===== config.mk =====
export PLATFORM = ihp-sg13g2
export DESIGN_NAME = program_counter_select_unit
export DESIGN_NICKNAME = d
export VERILOG_FILES = /design/src/rtl/pc_pkg.sv /design/src/rtl/pc_redirect_arbiter.sv /design/src/rtl/program_counter_select_unit.sv
export SDC_FILE = /design/constraint.sdc
export NUM_CORES = 1
export LEC_CHECK = 0
export BUFFER_PORTS_ARGS = -buffer_cell sg13g2_buf_2
export CELL_PAD_IN_SITES_DETAIL_PLACEMENT = 1
export CELL_PAD_IN_SITES_GLOBAL_PLACEMENT = 2
export CORE_ASPECT_RATIO = 1.75
export CORE_MARGIN = 30
export CORE_UTILIZATION = 36
export DETAILED_ROUTE_END_ITERATION = 16
export GPL_TIMING_DRIVEN = 0
export PLACE_DENSITY = 0.91
export RECOVER_POWER = 100
export SETUP_SLACK_MARGIN = 0.2
export SLEW_MARGIN = 20
export SYNTH_ARGS = -nofsm -noshare
export SYNTH_HDL_FRONTEND = slang
export SYNTH_SLANG_ARGS = --single-unit

===== constraint.sdc =====
create_clock -name clk -period 2.2 [get_ports clk]
set_input_delay 0.33 -clock clk [delete_from_list [all_inputs] [get_ports clk]]
set_output_delay 0.33 -clock clk [all_outputs]
set_load 0.005 [all_outputs]

===== src/rtl/pc_pkg.sv =====
// Shared types and defaults for the fetch-stage PC select unit.
// Source indices double as redirect priorities: lower index wins.
package pc_pkg;

  localparam int DEFAULT_XLEN = 32;
  localparam logic [DEFAULT_XLEN-1:0] DEFAULT_RESET_VECTOR = 32'h0000_0000;

  typedef logic [DEFAULT_XLEN-1:0] pc_t;

  typedef enum logic [1:0] {
    SRC_TRAP   = 2'd0,
    SRC_BRANCH = 2'd1,
    SRC_JUMP   = 2'd2
  } pc_src_e;

endpackage


===== src/rtl/pc_redirect_arbiter.sv =====
// Combinational fixed-priority arbiter over NUM_SRC redirect requests.
// The lowest asserted index wins, and its packed target is forwarded.
module pc_redirect_arbiter
  import pc_pkg::*;
#(
  parameter int NUM_SRC = 3,
  parameter int XLEN    = DEFAULT_XLEN,
  parameter int IDXW    = (NUM_SRC > 1) ? $clog2(NUM_SRC) : 1
) (
  input  logic [NUM_SRC-1:0]      valid_i,
  input  logic [NUM_SRC*XLEN-1:0] target_i,
  output logic                    hit_o,
  output logic [IDXW-1:0]         idx_o,
  output logic [XLEN-1:0]         target_o
);

  // Walk from the lowest priority upward so the last match is the winner.
  always_comb begin
    hit_o    = 1'b0;
    idx_o    = '0;
    target_o = '0;
    for (int i = NUM_SRC - 1; i >= 0; i--) begin
      if (valid_i[i]) begin
        hit_o    = 1'b1;
        idx_o    = i[IDXW-1:0];
        target_o = target_i[i*XLEN +: XLEN];
      end
    end
  end

endmodule


===== src/rtl/program_counter_select_unit.sv =====
// Registered fetch PC with prioritised redirects, stall and a pending redirect slot.
// Optional feature PC_MISALIGN_TRAP_EN: misaligned targets trap to RESET_VECTOR.
module program_counter_select_unit
  import pc_pkg::*;
#(
  parameter int               XLEN         = DEFAULT_XLEN,
  parameter int               NUM_SRC      = 3,
  parameter int               INC_BYTES    = 4,
  parameter logic [XLEN-1:0]  RESET_VECTOR = DEFAULT_RESET_VECTOR
) (
  input  logic                    clk,
  input  logic                    reset,
  input  logic                    stall,
  input  logic [NUM_SRC-1:0]      redirectValid,
  input  logic [NUM_SRC*XLEN-1:0] redirectTarget,
  output logic [XLEN-1:0]         pcOut,
  output logic [XLEN-1:0]         pcIncrementOut,
  output logic                    pcValid,
  output logic                    redirectTaken,
  output logic                    redirectPending,
  output logic                    misalignedOut
);

  localparam int IDXW = (NUM_SRC > 1) ? $clog2(NUM_SRC) : 1;
  localparam logic [XLEN-1:0] INC_VAL = XLEN'(INC_BYTES);

  logic            arbHit;
  logic [IDXW-1:0] arbIdx;
  logic [XLEN-1:0] arbTarget;

  logic [XLEN-1:0] pc_q, pc_d;
  logic            valid_q, valid_d;
  logic            taken_q, taken_d;
  logic            pendValid_q, pendValid_d;
  logic [IDXW-1:0] pendIdx_q, pendIdx_d;
  logic [XLEN-1:0] pendTarget_q, pendTarget_d;

  logic            selHit;
  logic [IDXW-1:0] selIdx;
  logic [XLEN-1:0] selTarget;

  pc_redirect_arbiter #(
    .NUM_SRC (NUM_SRC),
    .XLEN    (XLEN),
    .IDXW    (IDXW)
  ) u_arbiter (
    .valid_i  (redirectValid),
    .target_i (redirectTarget),
    .hit_o    (arbHit),
    .idx_o    (arbIdx),
    .target_o (arbTarget)
  );

  // A new request beats the pending one on equal index because it is newer.
  always_comb begin
    selHit    = 1'b0;
    selIdx    = '0;
    selTarget = '0;
    if (arbHit && (!pendValid_q || (arbIdx <= pendIdx_q))) begin
      selHit    = 1'b1;
      selIdx    = arbIdx;
      selTarget = arbTarget;
    end else if (pendValid_q) begin
      selHit    = 1'b1;
      selIdx    = pendIdx_q;
      selTarget = pendTarget_q;
    end
  end

`ifdef PC_MISALIGN_TRAP_EN
  logic misal_q, misal_d;
`endif

  always_comb begin
    pc_d         = pc_q;
    valid_d      = valid_q;
    taken_d      = 1'b0;
    pendValid_d  = pendValid_q;
    pendIdx_d    = pendIdx_q;
    pendTarget_d = pendTarget_q;
`ifdef PC_MISALIGN_TRAP_EN
    misal_d      = 1'b0;
`endif
    if (!valid_q) begin
      valid_d = 1'b1;
    end else if (stall) begin
      if (selHit) begin
        pendValid_d  = 1'b1;
        pendIdx_d    = selIdx;
        pendTarget_d = selTarget;
      end
    end else if (selHit) begin
      taken_d     = 1'b1;
      pendValid_d = 1'b0;
      pc_d        = selTarget;
`ifdef PC_MISALIGN_TRAP_EN
      if (selTarget[1:0] != 2'b00) begin
        pc_d    = RESET_VECTOR;
        misal_d = 1'b1;
      end
`endif
    end else begin
      pc_d = pc_q + INC_VAL;
    end
  end

  always_ff @(posedge clk) begin
    if (!reset) begin
      pc_q         <= RESET_VECTOR;
      valid_q      <= 1'b0;
      taken_q      <= 1'b0;
      pendValid_q  <= 1'b0;
      pendIdx_q    <= '0;
      pendTarget_q <= '0;
`ifdef PC_MISALIGN_TRAP_EN
      misal_q      <= 1'b0;
`endif
    end else begin
      pc_q         <= pc_d;
      valid_q      <= valid_d;
      taken_q      <= taken_d;
      pendValid_q  <= pendValid_d;
      pendIdx_q    <= pendIdx_d;
      pendTarget_q <= pendTarget_d;
`ifdef PC_MISALIGN_TRAP_EN
      misal_q      <= misal_d;
`endif
    end
  end

  assign pcOut           = pc_q;
  assign pcIncrementOut  = pc_q + INC_VAL;
  assign pcValid         = valid_q;
  assign redirectTaken   = taken_q;
  assign redirectPending = pendValid_q;
`ifdef PC_MISALIGN_TRAP_EN
  assign misalignedOut   = misal_q;
`else
  assign misalignedOut   = 1'b0;
`endif

endmodule


# Yosys cells after proc, flatten, opt, wreduce, memory -nomap -nowiden
# Cells that the tools add are included.
[op_classes]
muxes = 21
bitwise = 3
eq_ne = 1
addsub = 1
magnitude_cmp = 1
n_reduce_logical = 8
[ops]
columns = ["operator", "n"]
rows = [
  ["$mux W32", 6],
  ["$add A32 B3 Y32 const B", 1],
  ["$mux W1", 10],
  ["$mux W2", 5],
  ["$reduce_and A2 Y1", 2],
  ["$reduce_and A4 Y1", 1],
  ["$not A1 Y1", 3],
  ["$reduce_and A3 Y1", 1],
  ["$reduce_or A3 Y1", 1],
  ["$le A2 B2 Y1", 1],
  ["$ne A2 B1 Y1 const B", 1],
  ["$logic_and A1 B1 Y1", 1],
  ["$logic_not A1 Y1", 1],
  ["$logic_or A1 B1 Y1", 1],
]
[totals]
register_bits = 69
out_inout_bits = 68
inputBits = 102
wordCells = 41

# Logic depth before layout (Yosys ltp)
# Gate-level depths: netlist (run 1).
[depth]
depth_word = 9
ltp_mapped = 9
depth_no_buf = 5

# Modules after synthesis
# A second synthesis (run 1) with hierarchy kept.
[unflattened]
cells_unflattened = 666
hier_area_um2 = 9601.6
[by_module_without_submodules]
columns = ["mod", "n_inst", "cells_per_inst", "area_per_inst_um2"]
rows = [
  ["program_counter_select_unit", 1, 516, 7995.3],
  ["pc_redirect_arbiter", 1, 150, 1606.3],
]

# Least setup slack after synthesis (run 1)
# Ideal clock, no wire load.
[synth_path]
kind = "input -> register"
startpoint = "input redirectValid[1]"
endpoint = "register pc_q[13], in the netlist pcOut[13]"
slack_ps = 809
stages = 7
setup_time_ps = 138
required_time_ps = 2062
t_arrival_ps = 1253
n_path_buf = 2
cell_sequence = "nor2_1 > a21o_1 > buf_4 > buf_4 > mux2_1 > a21o_1 > a221oi_1"
[synth_via]
elab_chain_len = 7
elab_cells_between_ends = 12
classes_between = "1 x order compare; 9 x mux; 2 x reduce/logical"
[synth_rtl]
columns = ["element", "line", "text"]
rows = [
  ["start, declared", "program_counter_select_unit.sv:14", "input logic [NUM_SRC-1:0] redirectValid,"],
  ["$mux W2 (2 in series)", "pc_redirect_arbiter.sv:23", "if (valid_i[i]) begin"],
  ["$le A2 B2 Y1", "program_counter_select_unit.sv:59", "if (arbHit && (!pendValid_q || (arbIdx <= pendIdx_q))) begin"],
  ["$logic_or A1 B1 Y1", "program_counter_select_unit.sv:59", ""],
  ["$logic_and A1 B1 Y1", "program_counter_select_unit.sv:59", ""],
  ["$mux W32 or $mux W1 (tied branches)", "program_counter_select_unit.sv:59", ""],
  ["$mux W32 (*)", "program_counter_select_unit.sv:92", "end else if (selHit) begin"],
  ["end signal, assigned", "program_counter_select_unit.sv:119", "pc_q <= pc_d;"],
  ["end, declared", "program_counter_select_unit.sv:31", "logic [XLEN-1:0] pc_q, pc_d;"],
]
# Mark *: on every way between the ends. The rest lies on a longest branch, timed or not.
# A chain may end at the register's enable or synchronous reset.

# Final worst setup path (run 1)
[layout_path]
startpoint = "register pc_q[9], in the netlist pcOut[9]"
endpoint = "register pc_q[26], in the netlist pcOut[26]"
[layout_via]
elab_chain_len = 2
[layout_rtl]
columns = ["element", "line", "text"]
rows = [
  ["$add A32 B3 Y32", "program_counter_select_unit.sv:103", "pc_d = pc_q + INC_VAL;"],
  ["$mux W32", "program_counter_select_unit.sv:92", ""],
]
# Every way passes these cells.

==> results of run 1 <==
[power groups by stage]
stage                     registers [W]  logic (W)  clock network (W)
after detailed placement        0.00183   0.000531                  0
after global placement          0.00183   0.000498                  0
final                           0.00181   0.000524            0.00159
after floorplan                 0.00182   0.000277                  0
after CTS                       0.00181   0.000538            0.00161
after global routing            0.00182   0.000574            0.00166
[worst reg2reg max path, stage by stage, from the launching register on]
cell and delay [ns]:
dfrbpq_1 0.20, buf_8 0.09, nand4_1 0.15, nor4_2 0.20, buf_8 0.12, buf_16 0.07
buf_16 0.07, buf_16 0.06, nand3_1 0.13, buf_1 0.11, buf_1 0.08, buf_2 0.08
buf_1 0.06, buf_1 0.06, buf_1 0.06, buf_1 0.06, buf_1 0.07, buf_1 0.07
a22oi_1 0.08, a21oi_1 0.08
[registers in the layout, indices dropped and copies added, names as in the netlist]
name             flops
redirectPending      1
pcValid              1
pcOut               32
pendIdx_q            2
pendTarget_q        32
redirectTaken        1
[per-stage QoR]
| step | worst slack [ns] | instances | TNS [ns] |
|---|---|---|---|
| finish | 0.180 | 1072 | 0 |
| global placement | 0.342 | 937 | 0 |
| detailed placement | -0.0184 | 994 | -0.0184 |
| floorplan | 0.809 | 770 | 0 |
| CTS | 0.200 | 1042 | 0 |
| global route | 0.0334 | 1072 | 0 |
[kinds of logic (layout without fill, tap and decap cells)]
logic type	after synthesis	in the layout	synth area share, %
compound gates	192	192	21.1
xor+xnor	29	29	4.27
buf+inv	90	392	8.88
flops	69	69	34.3
mux	21	21	3.87
other cells	2	70	0.147
simple gates	299	299	27.4
[worst paths after layout]
check	start	to	slack (ns)
setup / recovery	pcOut[9]$_SDFFE_PN0P_	pcOut[26]$_SDFFE_PN0P_	0.18
hold / removal	reset	pcValid$_DFF_P_	0.13
setup reg to reg	pcOut[9]$_SDFFE_PN0P_	pcOut[26]$_SDFFE_PN0P_	0.18
hold reg to reg	pendTarget_q[3]$_SDFFE_PN0P_	pendTarget_q[3]$_SDFFE_PN0P_	0.29
[metal layers]
metal / share of wire, % / routed length [um] / up-vias
Metal1: - / - / 3235
Metal2: 54 / 20200 / 3189
Metal3: 42 / 15600 / 195
Metal4: 3.6 / 1330 / 0
Metal5: 0 / 0 / -
[layout make-up]
type / instances / share of cell area, %
Clock inverter: 11 / 0.441
Tie cell: 70 / 3.74
Sequential cell: 69 / 24.9
Timing Repair Buffer: 274 / 17.6
Clock buffer: 17 / 5.51
Buffer: 79 / 6.26
Multi-Input combinational cell: 541 / 41.1
Inverter: 11 / 0.441
[Yosys cell counts, drive strengths merged (21+ instances only)]
cell    number  area share (%)
buf         79             8.3
dfrbpq      69              34
o21ai       66             6.1
nand2       62             4.6
nor2        59             4.4
and2        50             4.6
a21oi       39             3.6
nand3       36             3.3
a21o        33             4.3
a221oi      31             4.6
a22oi       23             2.5
mux2        21             3.9
[what timing repair did]
item | CTS | global route
setup endpoints to repair | 17 | 37
gates resized for setup | 17 | 21
setup buffers | 20 | 30
pin swaps | 13 | 19
==> results.md, run 1 <==
- Outcome: finished with violations
- Cell count after synthesis: approximately 700
- CTS Sinks: 69
- Number of diodes: 0
- Via count: roughly 6,600
- Syn_area_per_cell: between 10 and 15 sq um
- Critical path class: reg -> reg
- Max Clock Skew: between 0.01 and 0.015 ns
- Seq pwr share: a little under half
- Sequential cell area: approximately 0.0034 sq mm
- Peak supply drop: 5.86 mV
- Drt wl/cell: about 35 um
- Hold path depth: 1
- Actual slew at the worst max-slew pin: about 0.4 ns
- CP max stage delay: around 0.20 ns
- #FFs+latches synth: 69
- Max-slew violation count: 0
- F_max: ~500 MHz
- Failing checks: fanout limit
- Final hold vios: 0
- Worst hold slack: roughly 0.13 ns
- Internal: approximately 0.0031 W
- WP buf/inv: 14
- Final ANT Viol Nets: 0
- Tmin final: slightly above 2 ns
- CTS Hold Bufs: 0
- Ports: 170
- Grt ovf: 0
- Largest net degree at the start of global routing: 17
- Detailed Place HPWL: around 30,000 um
- Critical Path Most Common Cell: buf_1
- CP max-delay cell: dfrbpq_1
- CTS clk-pin slew, worst paths: 0.03 ns
- Buffers on Ports: 167
- Clk Tree Root Cell: buf_8
- CP Data Arrival Time: around 2.2 ns
- Clock share of power: approximately two fifths
- WP depth: 19
- CP required: 2.38 ns
- P&R area growth vs syn: 38.0%
- Global-route wire length before repair: 52,100 um
- Die Height: around 280 um
- Routed WL: 37,100 um
- CTS Buffer Depth: 2
- Tot Pwr: between 0.003 and 0.004 W
- Antenna violations before repair: 0
- CP max FO: 6
- Number of global-route vias before repair: about 6,500
- All-Layer GR Usage: about a tenth
- DR pass1 iterations: 4
- PD cells: 289 mW/mm^2
- Metal2 usage: between 20% and 30%
- Cell area after synthesis: just under 0.01 sq mm
- Tap cells: 0
- Sw Share: 21.1%
- Reg2reg path depth: 19
- Fin util: slightly above 50%
- Logic gate share of total power: 13.3%
- H-Tree Depth: 4
- Primary FF master, synth: dfrbpq_1
- Final #Nets: 1,165
- Final setup viols: 0
- Switch Pwr: 0.000828 W
- Max-fanout violation count: 1
- Sequential area share after synthesis: about a third
- GRT busiest layer: Metal2
- Crit path capture type: flip-flop
- # fillers: 2,051
- Ordered cell list for the critical path: buf_8 -> nand4_1 -> nor4_2 -> buf_8 -> buf_16 -> buf_16 -> buf_16 -> nand3_1 -> buf_1 -> buf_1 -> buf_2 -> buf_1 -> buf_1 -> buf_1 -> buf_1 -> buf_1 -> buf_1 -> a22oi_1 -> a21oi_1
- DRC errors left: 0
- Metal3 GRT Util: approximately 14%
- Final worst path period share: approximately nine tenths
- Max_slew headroom: between 80% and 90%
- Crit path launch type: flip-flop
- Metal4 Use GR: less than 1%
- Yosys warning count: 1
- Row cnt: between 50 and 60
- Share of layout cells above drive strength 1: between 10% and 20%
- Area post-placement: between 0.01 and 0.015 sq mm
- Commonest cells after routing, fill and taps aside: buf_1, buf_2, tiehi
- CTS tree: done
- Initial DRC Count: between 400 and 500
- Most common cell after layout, fill and taps aside: buf_1
- RSZ-0062 raised after global routing: yes
- Distinct cells, synth: 34
- Die Wd: approximately 190 um
- Worst-skew pair later-pin latency: roughly 0.30 ns
- Leakage: about 800 nW
- Multi-input logic area: between 0.005 and 0.006 sq mm
- Max-Cap Viols: 0
- Hold Path Class: in -> reg
- Core Footprint: between 0.02 and 0.03 sq mm
- Die footprint: 0.0516 sq mm
- RePlAce Congestion: 0.559
- Initial Util: between 30% and 40%
- Worst path top cell family by delay: buffers and inverters
- Vias per cell: 6.17
- Cts bufs inserted: 17
- Design area: approximately 0.014 sq mm
No activity file was read; power rests on OpenSTA's default activity.
==> inputs of run 2 (changes only) <==
--- a/config.mk
+++ b/config.mk
@@ -13,7 +13,8 @@
 export CORE_UTILIZATION = 36
 export DETAILED_ROUTE_END_ITERATION = 16
 export GPL_TIMING_DRIVEN = 0
-export PLACE_DENSITY = 0.91
+export MAX_ROUTING_LAYER = Metal4
+export PLACE_DENSITY = 0.95
 export RECOVER_POWER = 100
 export SETUP_SLACK_MARGIN = 0.2
 export SLEW_MARGIN = 20
==> results.md, run 2 (same netlist as run 1, synthesis figures left out) <==
- Detailed Place HPWL: between 30,000 and 40,000 um
- DR WL Metal4: around 1800 um
- Routed WL: approximately 37,000 um
- H-Tree Depth: 4
- Post-place setup slack: between 0.03 and 0.04 ns
- Antenna violations before repair: 0
- CTS Buffer Depth: 2
- Worst reg-to-reg setup slack: 0.19 ns
- Number of global-route vias before repair: about 6,500
- Ports: 170
- Tmin final: 2.02 ns
- Leakage: slightly above 800 nW
- Switch Pwr: 0.000836 W
- Peak supply drop: 5.31 mV
- Clk Tree Root Cell: buf_8
- CTS tree: done
- Grt ovf: 0
- CTS clk-pin slew, worst paths: roughly 0.03 ns
- Failing checks: fanout limit
- Ordered cell list for the critical path: buf_2 -> buf_1 -> buf_1 -> nor4_1 -> buf_1 -> nor2_1 -> buf_4 -> buf_1 -> nand2_1 -> buf_1 -> buf_1 -> o21ai_1
- Max-fanout violation count: 1
- Outcome: finished with violations
- CTS Sinks: ~70
- Drt wl/cell: approximately 35 um
- Sw Share: around a fifth
- Clock share of power: 40.7%
- Wl on Metal2: roughly 20,000 um
- Logic gate share of total power: 13.3%
- Largest net degree at the start of global routing: 17
- Die Height: between 200 and 300 um
- Tot Pwr: just under 0.004 W
- Worst hold slack: about 0.14 ns
- DR pass1 iterations: 4
- Crit path capture type: flip-flop
- Slack of the critical path: approximately 0.18 ns
- Critical path class: in -> reg
- PD cells: about 290 mW/mm^2
- Buffers on Ports: approximately 170
- Max Clock Skew: between 0.007 and 0.008 ns
- Final worst path period share: between 90% and 100%
- Internal: ~0.0031 W
- Critical Path Most Common Cell: buf_1
- Final setup viols: 0
- Seq pwr share: a little under half
- F_max: approximately 490 MHz
- Vias per cell: roughly 6.2
- CP max stage delay: 0.31 ns
- Core Footprint: approximately 0.027 sq mm
- Final hold vios: 0
- RePlAce Congestion: between 0.6 and 0.7
- CP required: about 2.4 ns
- Via count: ~6,600
- Worst-skew pair later-pin latency: 0.30 ns
- Die footprint: approximately 0.052 sq mm
- Final ANT Viol Nets: 0
- CP max FO: 8
- # fillers: approximately 2,000
- Routed wl Metal3: between 15,000 and 20,000 um
- Setup TNS: 0 ns
- Tap cells: 0
- Final #Nets: approximately 1,200
- Share of layout cells above drive strength 1: between 15 and 20%
- RSZ-0062 raised after global routing: yes
- CP Data Arrival Time: between 2 and 2.5 ns
- Initial Util: a little over a third
- CP max-delay cell: nand2_1
- Initial DRC Count: between 400 and 500
- DRC errors left: 0
- Global-route wire length before repair: between 50,000 and 60,000 um
- Max-Cap Viols: 0
- Number of diodes: 0
- Max-slew violation count: 0
- Crit path launch type: input port
- CTS Hold Bufs: 0
- Actual slew at the worst max-slew pin: 0.382 ns
- Max_slew headroom: between 80% and 90%
- Die Wd: between 150 and 200 um
- Cts bufs inserted: 17
- P&R area growth vs syn: 35.8%
- Row cnt: 57
- Commonest cells after routing, fill and taps aside: buf_1, buf_2, tiehi
- Hold Path Class: in -> reg
- All-Layer GR Usage: 13.1%
- Most common cell after layout, fill and taps aside: buf_1
==> run 2: cell count changes in the layout (fill, tap and decap cells not counted), moves of 2 or more <==
cell	delta
buf_1	-11
buf_16	-2
buf_2	-2
buf_4	+2
buf_8	-2
==> run 2: metrics by stage <==
step                      area [sq um]  utilization (%)  instances
final                            13400             49.8       1057
after global routing             13400             49.8       1057
after CTS                        13300             49.5       1041
after detailed placement         12300             45.6        994
after global placement           11900             44.1        937
after floorplan                  10300                -        770
==> run 2: power by group through the flow <==
| stage | registers [W] | logic [W] | clock network [W] |
|---|---|---|---|
| after floorplan | 0.00182 | 0.000277 | 0 |
| final | 0.00181 | 0.000522 | 0.00160 |
| after global routing | 0.00182 | 0.000575 | 0.00166 |
| after detailed placement | 0.00183 | 0.000530 | 0 |
| after CTS | 0.00181 | 0.000534 | 0.00161 |
| after global placement | 0.00183 | 0.000495 | 0 |
==> run 2: routing by layer <==
| layer | global-route usage (%) | vias to the layer above | share of wire (%) |
|---|---|---|---|
| Metal1 | - | 3202 | - |
| Metal2 | 25.2 | 3127 | 53 |
| Metal3 | 13.6 | 222 | 42 |
| Metal4 | 0.274 | 0 | 5.0 |
| Metal5 | - | - | 0 |
==> run 2: layout make-up <==
class / instances / area [sq um] / share of cell area [%]
sequential: 69 / 3390 / 25.3
buffer: 79 / 838 / 6.27
timing repair buffer: 259 / 2200 / 16.5
inverter: 11 / 59.9 / 0.448
clock buffer: 17 / 749 / 5.60
tie: 70 / 508 / 3.80
clock inverter: 11 / 59.9 / 0.448
multi-input combinational: 541 / 5580 / 41.7
==> run 2: critical path: cells and delay by family <==
family / cells / cell delay [ns]
AO/OA/AOI/OAI: 1 / 0.12
buffers and inverters: 8 / 1.23
AND/OR/NAND/NOR: 3 / 0.50
==> run 2: what timing repair did <==
item                                    4_1_cts  5_1_grt
endpoints found under the setup margin       16       34
pin swaps                                    13       11
setup buffers                                19       16
resized for setup                            16       16
==> run 2: path summary, 6_finish.rpt <==
| check | start | depth (start not counted) | end |
|---|---|---|---|
| max reg2reg | redirectPending$_SDFFE_PN0P_ | 11 | pendTarget_q[27]$_SDFFE_PN0P_ |
| min | reset | 1 | pcValid$_DFF_P_ |
| min reg2reg | pendTarget_q[7]$_SDFFE_PN0P_ | 2 | pendTarget_q[7]$_SDFFE_PN0P_ |
| max | redirectValid[2] | 12 | pendTarget_q[16]$_SDFFE_PN0P_ |
==> inputs of run 3 (changes only) <==
--- a/config.mk
+++ b/config.mk
@@ -15,7 +15,8 @@
 export GPL_TIMING_DRIVEN = 0
 export MAX_ROUTING_LAYER = Metal4
 export PLACE_DENSITY = 0.95
-export RECOVER_POWER = 100
+export RECOVER_POWER = 25
+export REMOVE_ABC_BUFFERS = 1
 export SETUP_SLACK_MARGIN = 0.2
 export SLEW_MARGIN = 20
 export SYNTH_ARGS = -nofsm -noshare
==> results.md, run 3 (same netlist as run 1, synthesis figures left out) <==
- DRC errors left: 0
- Leakage: between 800 and 900 nW
- P&R area growth vs syn: 31.9%
- Via count: approximately 6,300
- DR pass1 iterations: 5
- CP Capture Point: pcIncrementOut[31]
- CP Data Arrival Time: roughly 1.6 ns
- Critical path startpoint: pcOut[12]$_SDFFE_PN0P_
- PD cells: 302 mW/mm^2
- Failing checks: fanout limit
- Number of diodes: 0
- Post-place setup slack: -1.02 ns
- Detailed Place HPWL: around 30,000 um
- Global-route wire length before repair: ~52,000 um
- Final #Nets: roughly 1,100
- CTS Hold Bufs: 0
- # fillers: between 2,000 and 2,500
- Clock share of power: roughly 41%
- Tmin final: approximately 1.9 ns
- Final hold vios: 0
- Die footprint: 0.0516 sq mm
- Tot Pwr: 0.00392 W
- Antenna violations before repair: 0
- Slack of the critical path: around 0.26 ns
- Non-Filler Instances: a little over 1,000
- Peak supply drop: about 7.5 mV
- Max-slew violation count: 0
- Crit path capture type: output pin
- Setup TNS: 0 ns
- Seq pwr share: a little under half
- Clk Tree Root Cell: buf_8
- Buffers on Ports: approximately 170
- Reg2reg path depth: 11
- Share of layout cells above drive strength 1: 21.5%
- Max_slew headroom: 87.1%
- CP required: ~1.9 ns
- Reg2Reg Launch Point: redirectPending$_SDFFE_PN0P_
- Row cnt: 57
- Crit path launch type: flip-flop
- Die Height: roughly 280 um
- CP max-delay cell: dfrbpq_1
- Routed WL: around 36,000 um
- RePlAce Congestion: 0.667
- Max Clock Skew: roughly 0.0038 ns
- Core Footprint: between 0.02 and 0.03 sq mm
- Die Wd: ~190 um
- Post-Place Cells: approximately 960
- All-Layer GR Usage: between 10 and 15%
- Largest net degree at the start of global routing: 17
- Ordered cell list for the critical path: nand4_1 -> buf_2 -> nor4_2 -> buf_2 -> buf_4 -> buf_8 -> and4_1 -> xnor2_1 -> buf_2
- Max-fanout violation count: 1
- Fin util: between 40% and 50%
- Worst reg2reg endpoint: pcOut[2]$_SDFFE_PN0P_
- Cts bufs inserted: 17
- CTS clk-pin slew, worst paths: approximately 0.030 ns
- Ports: 170
- Vias per cell: a little over 6
- Max-Cap Viols: 0
- Critical Path Most Common Cell: buf_2
- Sw Share: a little over a fifth
- Number of global-route vias before repair: approximately 6,300
- Worst-skew pair later-pin latency: slightly below 0.3 ns
- CTS tree: done
- Hold Path Class: reg -> reg
- Most common cell after layout, fill and taps aside: buf_2
- H-Tree Depth: 4
- Final worst path period share: about 88%
- Worst reg-to-reg setup slack: roughly 0.37 ns
- Initial DRC Count: roughly 360
- Tap cells: 0
- Final setup viols: 0
- Outcome: finished with violations
- CTS Sinks: between 60 and 70
- CP max FO: 8
- Switch Pwr: 0.000822 W
- Commonest cells after routing, fill and taps aside: buf_2, buf_1, tiehi
- CP max stage delay: approximately 0.23 ns
- Critical path class: reg -> out
- Initial Util: 36.6%
- CTS Buffer Depth: 2
- RSZ-0062 raised after global routing: yes
- Grt ovf: 0
- Final ANT Viol Nets: 0
- Logic gate share of total power: 12.9%
- Internal: between 0.003 and 0.004 W
- Drt wl/cell: between 30 and 40 um
- F_max: slightly above 500 MHz
- Actual slew at the worst max-slew pin: between 0.3 and 0.4 ns
[run 3: cell types whose count changed in the layout (fill, tap and decap cells not counted), sizes merged]
cell  previous run  this run
buf            355       310
[run 3: critical path: cells and delay by family, from the launching register on]
| family | cells | cell delay (ns) |
|---|---|---|
| buf+inv | 5 | 0.54 |
| flops | 1 | 0.23 |
| simple gates | 3 | 0.45 |
| xor+xnor | 1 | 0.10 |
[run 3: layer usage]
metal   GRT usage (%)  wire, um
Metal5              -         0
Metal4          0.291      1500
Metal2           24.7     19700
Metal3           13.3     14900
[run 3: layout make-up]
type	instances	area, sq um	share of cell area (%)
Multi-Input combinational cell	541	5610	43.2
Sequential cell	69	3390	26.1
Timing Repair Buffer	293	2620	20.1
Clock buffer	17	749	5.77
Tie cell	70	508	3.91
Clock inverter	11	59.9	0.461
Inverter	11	59.9	0.461
[run 3: worst min path at each step]
stage / from / endpoint / slack (ns) / cells past startpoint
floorplan: pendTarget_q[10]$_SDFFE_PN0P_ / pendTarget_q[10]$_SDFFE_PN0P_ / 0.27 / 2
global placement: pendTarget_q[2]$_SDFFE_PN0P_ / pendTarget_q[2]$_SDFFE_PN0P_ / 0.28 / 2
detailed placement: pendTarget_q[2]$_SDFFE_PN0P_ / pendTarget_q[2]$_SDFFE_PN0P_ / 0.28 / 2
CTS: pendTarget_q[2]$_SDFFE_PN0P_ / pendTarget_q[2]$_SDFFE_PN0P_ / 0.29 / 2
global route: redirectTarget[17] / pcOut[17]$_SDFFE_PN0P_ / 0.30 / 4
finish: pendTarget_q[2]$_SDFFE_PN0P_ / pendTarget_q[2]$_SDFFE_PN0P_ / 0.29 / 2
[run 3: metrics by stage]
stage                     hold slack [ns]  cell area, sq um
after floorplan                     0.266              9530
after global placement              0.276             11100
after detailed placement            0.280             11800
after CTS                           0.288             12900
after global routing                0.304             13000
final                               0.289             13000
[run 3: what timing repair did]
item | CTS | global route
setup buffers | 18 | 9
setup endpoints to repair | 83 | 54
resized for setup | 50 | 19
pin swaps | 10 | 6
[run 3: power by group through the flow]
stage / logic (W) / registers, W / clock network [W]
CTS: 0.000503 / 0.00182 / 0.00162
finish: 0.000506 / 0.00182 / 0.00160
floorplan: 0.000214 / 0.00183 / 0
detailed placement: 0.000486 / 0.00183 / 0
global route: 0.000561 / 0.00182 / 0.00167
global placement: 0.000426 / 0.00184 / 0
